File: src/rtl/ram_pixel_streamer.sv
// Frame reader: pulls lines from the line RAM and streams them out as pixels.
// A one-line prefetch buffer hides the RAM read latency between lines.
//
// Ports:
//   i_clk, i_rst      clock, synchronous active-high reset
//   i_start           start-of-frame request (sampled in IDLE only)
//   o_rd, o_addr      RAM read enable / address
//   i_data            RAM read data, valid one cycle after o_rd
//   o_pixel           current pixel, o_pix_valid / i_pix_ready handshake
//   o_sof, o_last     first / last pixel of the frame
//   o_busy, o_done    frame in progress / one-cycle end-of-frame pulse
module ram_pixel_streamer #(
    parameter int LINE_W  = 48,
    parameter int PIX_W   = 3,
    parameter int ADDR_W  = 12,
    parameter int N_LINES = 3200
) (
    input  logic              i_clk,
    input  logic              i_rst,
    input  logic              i_start,
    output logic              o_rd,
    output logic [ADDR_W-1:0] o_addr,
    input  logic [LINE_W-1:0] i_data,
    output logic [PIX_W-1:0]  o_pixel,
    output logic              o_pix_valid,
    input  logic              i_pix_ready,
    output logic              o_sof,
    output logic              o_last,
    output logic              o_busy,
    output logic              o_done
);

    localparam int PPL   = LINE_W / PIX_W;
    localparam int CNT_W = (PPL > 1) ? $clog2(PPL) : 1;

    localparam logic [CNT_W-1:0]  PIX_LAST  = CNT_W'(PPL - 1);
    localparam logic [ADDR_W-1:0] LINE_LAST = ADDR_W'(N_LINES - 1);

    typedef enum logic [2:0] {
        S_IDLE,
        S_REQ,
        S_WAIT,
        S_STREAM,
        S_DONE
    } state_t;

    state_t state;
    state_t state_nxt;

    logic [LINE_W-1:0] shift_q;
    logic [LINE_W-1:0] pf_q;
    logic              shift_valid;
    logic              pf_full;
    logic              rd_pend;
    logic [CNT_W-1:0]  pix_cnt;
    logic [ADDR_W-1:0] line_cnt;
    logic [ADDR_W-1:0] addr_q;

    logic              rd_en;
    logic [ADDR_W-1:0] rd_addr;
    logic              pix_valid;
    logic              xfer;
    logic              eol;
    logic              frame_end;

    assign pix_valid = (state == S_STREAM) && shift_valid;
    assign xfer      = pix_valid && i_pix_ready;
    assign eol       = xfer && (pix_cnt == PIX_LAST);
    assign frame_end = eol && (line_cnt == LINE_LAST);

    // addr_q is the address of the most recent read, so the next line
    // to fetch is always addr_q + 1 once the frame is under way.
    always_comb begin
        state_nxt = state;
        rd_en     = 1'b0;
        rd_addr   = addr_q + ADDR_W'(1);
        unique case (state)
            S_IDLE: begin
                if (i_start) state_nxt = S_REQ;
            end
            S_REQ: begin
                rd_en     = 1'b1;
                rd_addr   = '0;
                state_nxt = S_WAIT;
            end
            S_WAIT: begin
                state_nxt = S_STREAM;
            end
            S_STREAM: begin
                rd_en = !pf_full && !rd_pend && (addr_q != LINE_LAST);
                if (frame_end) state_nxt = S_DONE;
            end
            S_DONE: begin
                state_nxt = S_IDLE;
            end
            default: begin
                state_nxt = S_IDLE;
            end
        endcase
    end

    always_ff @(posedge i_clk) begin
        if (i_rst) state <= S_IDLE;
        else       state <= state_nxt;
    end

    always_ff @(posedge i_clk) begin
        if (i_rst) begin
            shift_q     <= '0;
            pf_q        <= '0;
            shift_valid <= 1'b0;
            pf_full     <= 1'b0;
            rd_pend     <= 1'b0;
            pix_cnt     <= '0;
            line_cnt    <= '0;
            addr_q      <= '0;
        end else begin
            if (rd_en) addr_q <= rd_addr;

            if (state == S_IDLE && i_start) begin
                shift_valid <= 1'b0;
                pf_full     <= 1'b0;
                rd_pend     <= 1'b0;
                pix_cnt     <= '0;
                line_cnt    <= '0;
            end

            if (state == S_WAIT) begin
                shift_q     <= i_data;
                shift_valid <= 1'b1;
            end

            if (state == S_STREAM) begin
                rd_pend <= rd_en;

                if (xfer) begin
                    if (eol) begin
                        pix_cnt <= '0;
                        if (frame_end) begin
                            shift_valid <= 1'b0;
                        end else begin
                            line_cnt <= line_cnt + ADDR_W'(1);
                            if (pf_full) begin
                                shift_q <= pf_q;
                                pf_full <= 1'b0;
                            end else if (rd_pend) begin
                                // read lands on the switch cycle
                                shift_q <= i_data;
                            end else begin
                                shift_valid <= 1'b0;
                            end
                        end
                    end else begin
                        shift_q <= shift_q << PIX_W;
                        pix_cnt <= pix_cnt + CNT_W'(1);
                    end
                end

                // Read data not already consumed by a line switch.
                if (rd_pend && !(eol && !pf_full)) begin
                    if (!shift_valid) begin
                        shift_q     <= i_data;
                        shift_valid <= 1'b1;
                    end else begin
                        pf_q    <= i_data;
                        pf_full <= 1'b1;
                    end
                end
            end
        end
    end

    assign o_rd        = rd_en;
    assign o_addr      = rd_en ? rd_addr : addr_q;
    assign o_pixel     = shift_q[LINE_W-1 -: PIX_W];
    assign o_pix_valid = pix_valid;
    assign o_sof       = pix_valid && (line_cnt == '0) && (pix_cnt == '0);
    assign o_last      = pix_valid && (line_cnt == LINE_LAST)
                         && (pix_cnt == PIX_LAST);
    assign o_busy      = (state != S_IDLE);
    assign o_done      = (state == S_DONE);

endmodule

File: config.mk
export PLATFORM = asap7
export DESIGN_NAME = ram_pixel_streamer
export DESIGN_NICKNAME = d
export VERILOG_FILES = /design/src/rtl/ram_pixel_streamer.sv
export SDC_FILE = /design/constraint.sdc
export NUM_CORES = 1
export LEC_CHECK = 0
export BUFFER_PORTS_ARGS = -buffer_cell BUFx2_ASAP7_75t_R
export CAP_MARGIN = 25
export CORE_ASPECT_RATIO = 1.5
export CORE_UTILIZATION = 30
export CORNER = BC
export CTS_CLUSTER_SIZE = 30
export DETAILED_ROUTE_END_ITERATION = 16
export GPL_ROUTABILITY_DRIVEN = 1
export HOLD_SLACK_MARGIN = 12.0
export PLACE_DENSITY = 0.47
export SLEW_MARGIN = 20
export SYNTH_ARGS = -nofsm -noshare
export SYNTH_HDL_FRONTEND = slang
export SYNTH_SLANG_ARGS = --single-unit
File: constraint.sdc
# times in ps, capacitances in fF
create_clock -name i_clk -period 350 [get_ports i_clk]
set_input_delay 70 -clock i_clk [delete_from_list [all_inputs] [get_ports i_clk]]
set_output_delay 70 -clock i_clk [all_outputs]
set_load 10 [all_outputs]
Word level (Yosys, flattened, before mapping):

Cells that the tools add are included.

* flip-flop bits (word level): 130
* logic and storage cells: 88
* output and inout bits: 21
* input port bits: 52

* multiplexer cells: 44
* reductions and logical operators: 23
* equal/unequal tests: 9
* add/sub/neg operators: 3

Operators by type and width (count)
* two-way mux 48 bit: 9
* two-way mux 12 bit: 7
* adder 12 x 1 -> 12 bit, second input constant: 2
* two-way mux 1 bit: 20
* two-way mux 4 bit: 4
* logical AND 1 bit: 13
* == test 12 bit, second input constant: 1
* zero test 12 bit: 1
* inequality test 12 bit, second input constant: 1
* case mux 3 bit (4 select lines): 1
* == test 3 x 2 -> 1 bit, second input constant: 2
* two-way mux 3 bit: 2
* adder 4 x 1 -> 4 bit, second input constant: 1
* == test 4 bit, second input constant: 1
* zero test 4 bit: 1
* inequality test 2 bit, second input constant: 2
* == test 3 x 1 -> 1 bit, second input constant: 1
* == test 3 bit, second input constant: 1
* zero test 1 bit: 3
* zero test 3 bit: 1
* AND reduction 3 bit: 1
* nonzero test 3 bit: 1
* case mux 1 bit (2 select lines): 1
* AND reduction 2 bit: 1
* nonzero test 2 bit: 1

Longest topological paths before layout:

Gate-level depths: netlist of run 1.

* depth after elaboration: 12
* depth in mapped cells: 9
* depth with buffers taken out: 6

Worst setup path after synthesis of run 1:

OpenSTA, ideal clock, no wires.

* path kind: register to output
* start point: register state[2]
* end point: output o_addr[11]
* data arrival time: 231.1 ps
* slack: 48.9 ps
* required time: 280.0 ps
* stages on the path, launching flop included: 8
* buffers on the path: 1
* cell sequence: DFFHQNx1 -> INVx1 -> OR3x1 -> BUFx2 -> OR5x1 -> OR5x1 -> XOR2x2 -> AND2x2

* cells in the longest elaborated chain, start to end: 3
* elaborated cells between the ends (all ways): 5
* those cells by class: 2 x eq/ne; 3 x mux

Ends and longest elaborated chain
* from (decl): RTL line 47 `state_t state;`
* from (signal assigned): RTL line 104 `else state <= state_nxt;`
* == test 3 x 2 -> 1 bit / == test 3 x 1 -> 1 bit (equally long branches): RTL line 77 `unique case (state)`
* case mux 1 bit (2 select lines) / two-way mux 12 bit (equally long branches): RTL line 77
* two-way mux 12 bit (*)
* to (decl): RTL line 22 `output logic [ADDR_W-1:0] o_addr,`

Every way passes the cells marked *; elsewhere a longest branch is shown, timed or not.

Final worst setup path of run 1:

* start point: register addr_q[3]
* end point: output o_addr[11]

* cells in the longest elaborated chain, start to end: 4
* elaborated cells between the ends (all ways): 6
* those cells by class: 1 x add/sub; 1 x eq/ne; 3 x mux; 1 x reduce/logical

Ends and longest elaborated chain
* from (decl): RTL line 57 `logic [ADDR_W-1:0] addr_q;`
* from (signal assigned): RTL line 118 `if (rd_en) addr_q <= rd_addr;`
* parallel branches: the longest is 3 deep, another holds adder 12 x 1 -> 12 bit
* two-way mux 12 bit (*)

Mark *: on every way between the ends.

==> results_dict.tcl, run 1 <==
set metrics [dict create \
    outcome "complete, but fails checks" \
    violations "negative setup slack" \
    grt-ovfl-total 0 \
    rows 95 \
    fin_setup_tns_ps -0.458 \
    synth_ff_type "DFFHQNx1" \
    synthArstFlopShare_pct 0 \
    grt_use_total_pct 8.39 \
    cts_buffers 17 \
    clk_path_buf_depth 2 \
    tightestPinTransition_ps 144 \
    crit_top_cell "OR5x1" \
    syn2layout_area_growth_pct 10.9 \
    ant_nets 0 \
    maxCapViolations 0 \
    numPortBuffers 72 \
    yosysSeqAreaShare_pct 28.3 \
    nets 1156 \
    grt_pass1_wl_mm 5.61 \
    skew_ps 11.3 \
    crit_chain "OR5x1 > OR5x1 > OR5x1 > XOR2x2 > AND2x4 > BUFx12f" \
    powerDensity_nw_per_um2 12600 \
    remaining_drc_errors 0 \
    maxSlewViolCount 0 \
    cts_tree "done" \
    drtIter0Drc 191 \
    gp_congestion 0.543 \
    hp-class "input pin to register" \
    die_w_um 19.3 \
    core-area_sq_um 440 \
    routedWlPerCell_um 2.86 \
    max_freq_ghz 2.85 \
    cp-end-kind "primary output" \
    antennaDiodeCount 0 \
    critical_path.startpoint_type "register" \
    fin_hold_ws_ps 28.6 \
    path_max_fanout 4 \
    slew_headroom_pct 54.9 \
    via_per_inst 8.32 \
    grt_pass1_vias 10197 \
    ys_warn_count 1 \
    crit_required_ps 280 \
    p_leak_nw 99.1 \
    cp_slowest_stage_delay_ps 44 \
    finalCriticalPeriod_ps 350 \
    final_util_pct 33.7 \
    setup_viol 1 \
    yosysUniqueCellTypes 34 \
    clock_sinks 130 \
    vdd_drop_max_mv 5.18 \
    crit_path_top_delay_cell "DFFHQNx1" \
    clkLatencyLatePin_ps 66 \
    total_power_mw 1.87 \
    hold_viol 0 \
    yosys.area.top_type "DFFHQNx1" \
    synthTopCellsByArea "DFFHQNx1, OA211x2, NAND2x1" \
    timing.final.ws_setup_ps -0.458 \
    die_h_um 27.9 \
    synth_top_area_share_pct 28.3 \
    fill_cells 2194 \
    hpwl_mm 2.26 \
    arrival_ps 280 \
    drive_above_1_share_pct 45.7 \
    period_share_pct 100 \
    syn_avg_cell_area_sq_um 0.124 \
    grt_setup_unrepaired "yes" \
    dr_total_vias 10869 \
    first_pass_iters 4 \
    syn-num-nets 1130 \
    synth_cells 1078 \
    netlist_area_sq_um 134 \
    die-area_sq_um 537 \
    io-pin-count 73 \
    cts-root-buf "BUFx8" \
    multi_input_area_sq_um 85.7 \
    routed_wl_mm 3.74 \
    path_class "register to primary output" \
    ys_ff_latch 130 \
    grt_max_degree 57 \
    initial_core_util_pct 30.4 \
    clkTransAtPathRegs_ps 10 \
    cts_hold_buf 0 \
    final-seq-area_sq_um 38.0 \
    htreeDepth 4 \
]
[worst paths after layout]
check        cells after the start     endpoint   startpoint  slack [ps]
max                              6   o_addr[11]    addr_q[3]        -0.5
min                              2   shift_q[1]    i_data[1]          29
max reg2reg                      8  shift_q[33]     state[0]          36
min reg2reg                      2  line_cnt[4]  line_cnt[4]          48
[worst max-delay path: cells and delay by family, from the launching register on]
family / cells / cell delay (ps)
xor+xnor: 1 / 30
buf+inv: 1 / 14
flops: 1 / 44
simple gates: 4 / 128
[synthesized netlist by cell type, types with 10 or more instances]
| cell type | count |
|---|---|
| AND2x2 | 30 |
| AND3x1 | 13 |
| AO21x1 | 21 |
| AO32x1 | 45 |
| AOI21x1 | 11 |
| BUFx2 | 110 |
| DFFHQNx1 | 130 |
| INVx1 | 34 |
| NAND2x1 | 112 |
| NOR2x1 | 59 |
| OA211x2 | 141 |
| OA21x2 | 64 |
| OA22x2 | 46 |
| OAI21x1 | 50 |
| OAI22x1 | 46 |
| OR2x2 | 53 |
| OR3x1 | 63 |
| OR5x1 | 10 |
[state kept, by name, indices dropped and copies added, names as in the netlist]
signal	cells
addr_q	12
line_cnt	12
pf_full	1
pf_q	48
pix_cnt	4
rd_pend	1
shift_q	48
shift_valid	1
state	3
[through the flow]
stage / setup WS [ps] / instances / cell area [sq um]
final: -0.458 / 1307 / 149
after global routing: -8.43 / 1307 / 149
after CTS: -1.26 / 1304 / 148
after detailed placement: 36.4 / 1260 / 139
after global placement: 36.4 / 1260 / 139
after floorplan: 48.9 / 1078 / 134
[cell type report]
type,instances,share of cell area (%)
Clock buffer,19,4.02
Clock inverter,13,0.815
Inverter,34,1.02
Multi-Input combinational cell,799,57.7
Sequential cell,130,25.6
Tap cell,190,3.73
Timing Repair Buffer,122,7.15
[cell families (layout without fill, tap and decap cells)]
logic type	Yosys count	in the layout	share of synthesized area [%]
xor gates and xnor gates	7	7	0.838
buffers and inverters	149	188	7.86
and+or+nand+nor	360	360	24.2
AOI/OAI and AO/OA	432	432	38.8
DFF	130	130	28.3
[layer usage]
| metal | routed length, um | vias up | GRT usage (%) |
|---|---|---|---|
| M1 | - | 4062 | - |
| M2 | 1470 | 6227 | 18.6 |
| M3 | 1920 | 524 | 17.8 |
| M4 | 274 | 56 | 2.30 |
| M5 | 71 | 0 | 1.85 |
| M6 | 0 | 0 | 0 |
| M7 | 0 | - | 0 |
[layout by cell type, fill, tap and decap left out, types with 11 or more instances in the layout]
| cell | synthesis | routed |
|---|---|---|
| OR2x2 | 53 | 53 |
| AO21x1 | 21 | 20 |
| OR3x1 | 63 | 62 |
| AND3x1 | 13 | 12 |
| DFFHQNx1 | 130 | 126 |
| OAI22x1 | 46 | 46 |
| OA21x2 | 64 | 64 |
| INVx1 | 34 | 32 |
| BUFx3 | 1 | 44 |
| BUFx2 | 110 | 65 |
| AND2x2 | 30 | 29 |
| AOI21x1 | 11 | 11 |
| OAI21x1 | 50 | 50 |
| NOR2x1 | 59 | 59 |
| AO32x1 | 45 | 45 |
| NAND2x1 | 112 | 110 |
| BUFx16f | 0 | 16 |
| OA211x2 | 141 | 141 |
| OA22x2 | 46 | 46 |
[power breakdown]
group          internal [mW]  total [mW]  switching (mW)  leakage, nW
Clock                  0.519       0.836           0.316         6.99
Sequential             0.604       0.619          0.0150         21.5
Combinational          0.199       0.411           0.212         70.6
[what timing repair did]
item | CTS | global route
setup endpoints to repair | 11 | 8
pin swaps | 7 | 12
resized for setup | 15 | 11
setup buffers | 12 | 3
No activity file was read; power rests on OpenSTA's default activity.
==> inputs of run 2 (changes only) <==
MAX_ROUTING_LAYER = M5   (was not set)
==> run 2 against run 1 <==
Effect of this change:
- the run now ends clean
- clock skew is 5.6 ps lower
- die area did not move
- sequential power about the same
- hold slack gained 2.5 ps
- utilization up 0.34 points
- total power grew 7.9%
- combinational power hardly changed
- sequential cell count unchanged
- count of clock-buffer cells in the layout increased by 3
- clock power rose by 18%
- maximum frequency up 1.9%
- critical path type unchanged
==> results_dict.tcl, run 2 (synthesis results as in run 1) <==
set metrics [dict create \
    routedWlPerCell_um 2.86 \
    path_max_fanout 4 \
    critical_path.startpoint_type "register" \
    clk_path_buf_depth 2 \
    hpwl_mm 2.25 \
    outcome "complete, no violations" \
    cts_buffers 17 \
    ant_nets 0 \
    top_regs "pf_q (48), shift_q (48)" \
    antennaDiodeCount 0 \
    fill_cells 2165 \
    htreeDepth 4 \
    clkLatencyLatePin_ps 61 \
    nets 1153 \
    die-area_sq_um 537 \
    grt_use_total_pct 10.9 \
    numPortBuffers 72 \
    finalCriticalPeriod_ps 344 \
    io-pin-count 73 \
    die_w_um 19.3 \
    fin_setup_tns_ps 0 \
    powerDensity_nw_per_um2 13400 \
    grt_pass1_vias 10000 \
    initial_core_util_pct 30.4 \
    grt_setup_unrepaired "yes" \
    finalNonFillerCells 1304 \
    skew_ps 5.79 \
    clkPwrFrac_pct 48.9 \
    clock_sinks 130 \
    path_class "register to primary output" \
    seqPwrFrac_pct 30.7 \
    maxCapViolations 0 \
    worstHoldPathCells 3 \
    internal-power_mw 1.45 \
    routed_wl_mm 3.73 \
    fin_area_sq_um 150 \
    via_per_inst 8.24 \
    cts-root-buf "BUFx8" \
    cts_tree "done" \
    vdd_drop_max_mv 5.16 \
    crit_required_ps 280 \
    cp-end-kind "primary output" \
    dpl_cell_area_sq_um 139 \
    period_share_pct 98.3 \
    max_freq_ghz 2.91 \
    hold_viol 0 \
    grt_pass1_wl_mm 5.56 \
    first_pass_iters 4 \
    die_h_um 27.9 \
    clkTransAtPathRegs_ps 10 \
    arrival_ps 274 \
    setup_viol 0 \
    worst_r2r_path_depth 8 \
    drive_above_1_share_pct 45.6 \
    hp-class "input pin to register" \
    maxSlewViolCount 0 \
    rows 95 \
    combPwrFrac_pct 20.4 \
    post-place-cells 1260 \
    final_cell_mix "OA211x2, DFFHQNx1, NAND2x1" \
    core-area_sq_um 440 \
    tightestPinTransition_ps 156 \
    grt_max_degree 57 \
    final_common_cell "OA211x2" \
    gp_congestion 0.582 \
    syn2layout_area_growth_pct 12.0 \
    slew_headroom_pct 51.4 \
    grt-ovfl-total 0 \
    remaining_drc_errors 0 \
    drtIter0Drc 286 \
    p_sw_share_pct 27.8 \
    power.switching_uw 560 \
    p_leak_nw 100 \
    dr_total_vias 10746 \
]
==> run 2: changes by cell type in the layout (fill, tap and decap cells not counted), sizes merged <==
cell / change
INV: -5
CKINVDC: +2
==> run 2: metrics by stage <==
step	total power [mW]	setup slack, ps	utilization, %	hold WS, ps
floorplan	0.979	48.9	-	45.5
global placement	1.04	35.4	31.7	47.6
detailed placement	1.04	35.5	31.7	47.4
CTS	2.02	-3.48	33.9	26.8
global route	2.06	-2.54	34.1	27.6
finish	2.01	6.00	34.1	31.1
==> run 2: repair_timing <==
item / 4_1_cts / 5_1_grt
pin swaps: 6 / 5
setup endpoints to repair: 11 / 6
setup buffers: 7 / 5
gates resized for setup: 12 / 10
hold buffers: 0 / 0
gates cloned: 0 / 0
==> run 2: power by group through the flow <==
stage	Clock (mW)	Sequential, mW	Combinational [mW]
after global placement	0	0.635	0.407
after detailed placement	0	0.635	0.408
after floorplan	0	0.631	0.348
after global routing	1.01	0.619	0.427
after CTS	0.993	0.619	0.409
final	0.984	0.619	0.410
==> run 2: layout make-up <==
class	count	area (sq um)	area share [%]
Clock inverter	10	1.53	1.02
Sequential cell	130	38.0	25.3
Multi-Input combinational cell	799	85.7	57.1
Inverter	34	1.50	1.00
Timing Repair Buffer	119	10.3	6.86
Clock buffer	22	7.49	4.99
Tap cell	190	5.54	3.69
==> run 2: path summary, 6_finish.rpt <==
check | start | end | slack [ps]
max | addr_q[2] | o_addr[11] | 6
min | i_data[19] | shift_q[19] | 31
max reg2reg | state[0] | shift_q[23] | 40
min reg2reg | line_cnt[4] | line_cnt[4] | 48
==> run 2: per-layer routing <==
layer	global-route usage [%]	wire (um)
M2	18.4	1470
M3	17.9	1920
M4	2.03	271
M5	1.80	64
M6	-	0
M7	-	0
==> run 2: worst max-delay path, stage by stage, from the launching register on <==
cell and delay [ps]:
DFFHQNx1 43, OR5x1 37, OR5x1 36, OR5x1 36, XOR2x2 30, AND2x4 15
BUFx12f 14
==> inputs of run 3 (changes only) <==
CELL_PAD_IN_SITES_DETAIL_PLACEMENT = 1   (was not set)
CELL_PAD_IN_SITES_GLOBAL_PLACEMENT = 2   (was not set)
PLACE_DENSITY = 0.64   (was 0.47)
==> run 3 against run 2 <==
Effect of this change:
- first-iteration DRC count fell by 23%
- sequential share of layout area barely moved
- largest cell class unchanged
- combinational power rose by 1%
- critical path type unchanged
- maximum frequency fell by 0.23%
- sequential cell count did not move
- non-clock buffer count rose by 3
- final area fell by 0.16%
- register-to-register slack barely moved
==> results_dict.tcl, run 3 (synthesis results as in run 1) <==
set metrics [dict create \
    outcome "complete, no violations" \
    skew_ps 5.30 \
    io-pin-count 73 \
    slew_headroom_pct 52.7 \
    finalCriticalPeriod_ps 345 \
    final-seq-area_sq_um 38.0 \
    drive_above_1_share_pct 45.7 \
    path_max_fanout 4 \
    routed_wl_mm 3.82 \
    final_cell_mix "OA211x2, DFFHQNx1, NAND2x1" \
    cp-end-kind "primary output" \
    dpl_cell_area_sq_um 139 \
    via_per_inst 8.30 \
    period_share_pct 98.5 \
    top_regs "pf_q (48), shift_q (48)" \
    top_layer "M5" \
    total_power_mw 2.00 \
    cts_hold_buf 0 \
    grt-ovfl-total 0 \
    tightestPinTransition_ps 151 \
    rows 95 \
    critical_path.startpoint_type "register" \
    final_common_cell "OA211x2" \
    clk_path_buf_depth 2 \
    first_pass_iters 4 \
    maxCapViolations 0 \
    powerDensity_nw_per_um2 13400 \
    setup_viol 0 \
    crit_required_ps 280 \
    fill_cells 2533 \
    cp.buffers_inverters 1 \
    cts_buffers 17 \
    gp_congestion 0.579 \
    cts-root-buf "BUFx8" \
    crit_chain "OR5x1 > OR5x1 > OR5x1 > XOR2x2 > AND2x4 > BUFx12f" \
    antennaDiodeCount 0 \
    clkTransAtPathRegs_ps 11 \
    cp_top_family "simple AND/OR/NAND/NOR gates" \
    vdd_drop_max_mv 6.07 \
    syn2layout_area_growth_pct 11.9 \
    die_w_um 19.3 \
    path_class "register to primary output" \
    die-area_sq_um 537 \
    wl_m3_mm 2.02 \
    nets 1156 \
    crit_path_top_delay_cell "DFFHQNx1" \
    routedWlPerCell_um 2.92 \
    cts_tree "done" \
    maxSlewViolCount 0 \
    max_freq_ghz 2.90 \
    fin_area_sq_um 150 \
    grt_pass1_vias 10629 \
    wl_m4_um 218 \
    cp_slowest_stage_delay_ps 43 \
    hpwl_mm 2.29 \
    hp-class "input pin to register" \
    dr_total_vias 10845 \
    remaining_drc_errors 0 \
    grt_pass1_wl_mm 5.77 \
    multi_input_area_sq_um 85.7 \
    arrival_ps 275 \
    finalNonFillerCells 1307 \
    die_h_um 27.9 \
    initial_core_util_pct 30.4 \
    htreeDepth 4 \
    numPortBuffers 72 \
    grt_use_total_pct 11.2 \
    m2Wirelength_mm 1.50 \
    crit_top_cell "OR5x1" \
    p_leak_nw 100 \
    grt_setup_unrepaired "yes" \
    drtIter0Drc 220 \
    grt_max_degree 57 \
    ant_nets 0 \
    core-area_sq_um 440 \
    post-place-cells 1259 \
    hold_viol 0 \
    clock_sinks 130 \
    clkLatencyLatePin_ps 61 \
]
run 3: layout make-up:
cell class | count | area share (%)
multi-input combinational | 799 | 57.2
sequential | 130 | 25.4
timing repair buffer | 122 | 7.07
clock buffer | 24 | 5.10
tap | 190 | 3.70
inverter | 34 | 1.00
clock inverter | 8 | 0.564
run 3: metal layers:
layer | up-vias | track usage (%)
M2 | 6281 | 18.3
M6 | 0 | -
M4 | 60 | 1.73
M5 | 0 | 2.05
M7 | - | -
M3 | 442 | 19.2
M1 | 4062 | -
run 3: final timing paths:
check	start	to	slack (ps)	cells past startpoint
min reg2reg	line_cnt[4]	line_cnt[4]	49	2
max	addr_q[3]	o_addr[11]	5	6
max reg2reg	state[0]	shift_q[32]	40	8
min	i_data[38]	shift_q[38]	32	3
run 3: worst min-delay path, stage by stage:
cell     delay (ps)
BUFx2            15
OAI21x1          11
OAI22x1           7
run 3: timing repair:
action,in CTS,in global routing
endpoints found under the hold margin,0,0
setup buffers,8,7
pin swaps,7,3
gates resized for setup,14,6
cloned,0,1
setup endpoints to repair,11,7
run 3: per-stage QoR:
step / setup TNS [ps] / util [%] / hold WS [ps] / setup slack [ps]
floorplan: 0 / - / 45.5 / 48.9
detailed placement: 0 / 31.6 / 48.1 / 32.9
CTS: -0.884 / 33.8 / 24.6 / -0.706
global placement: 0 / 31.6 / 47.9 / 32.5
global route: -2.74 / 34.0 / 29.9 / -2.74
finish: 0 / 34.0 / 31.7 / 5.21
run 3: power breakdown:
part | internal, mW | switching, mW | leakage [nW]
Sequential | 0.604 | 0.0155 | 21.6
Combinational | 0.201 | 0.213 | 70.4
Clock | 0.651 | 0.317 | 8.43
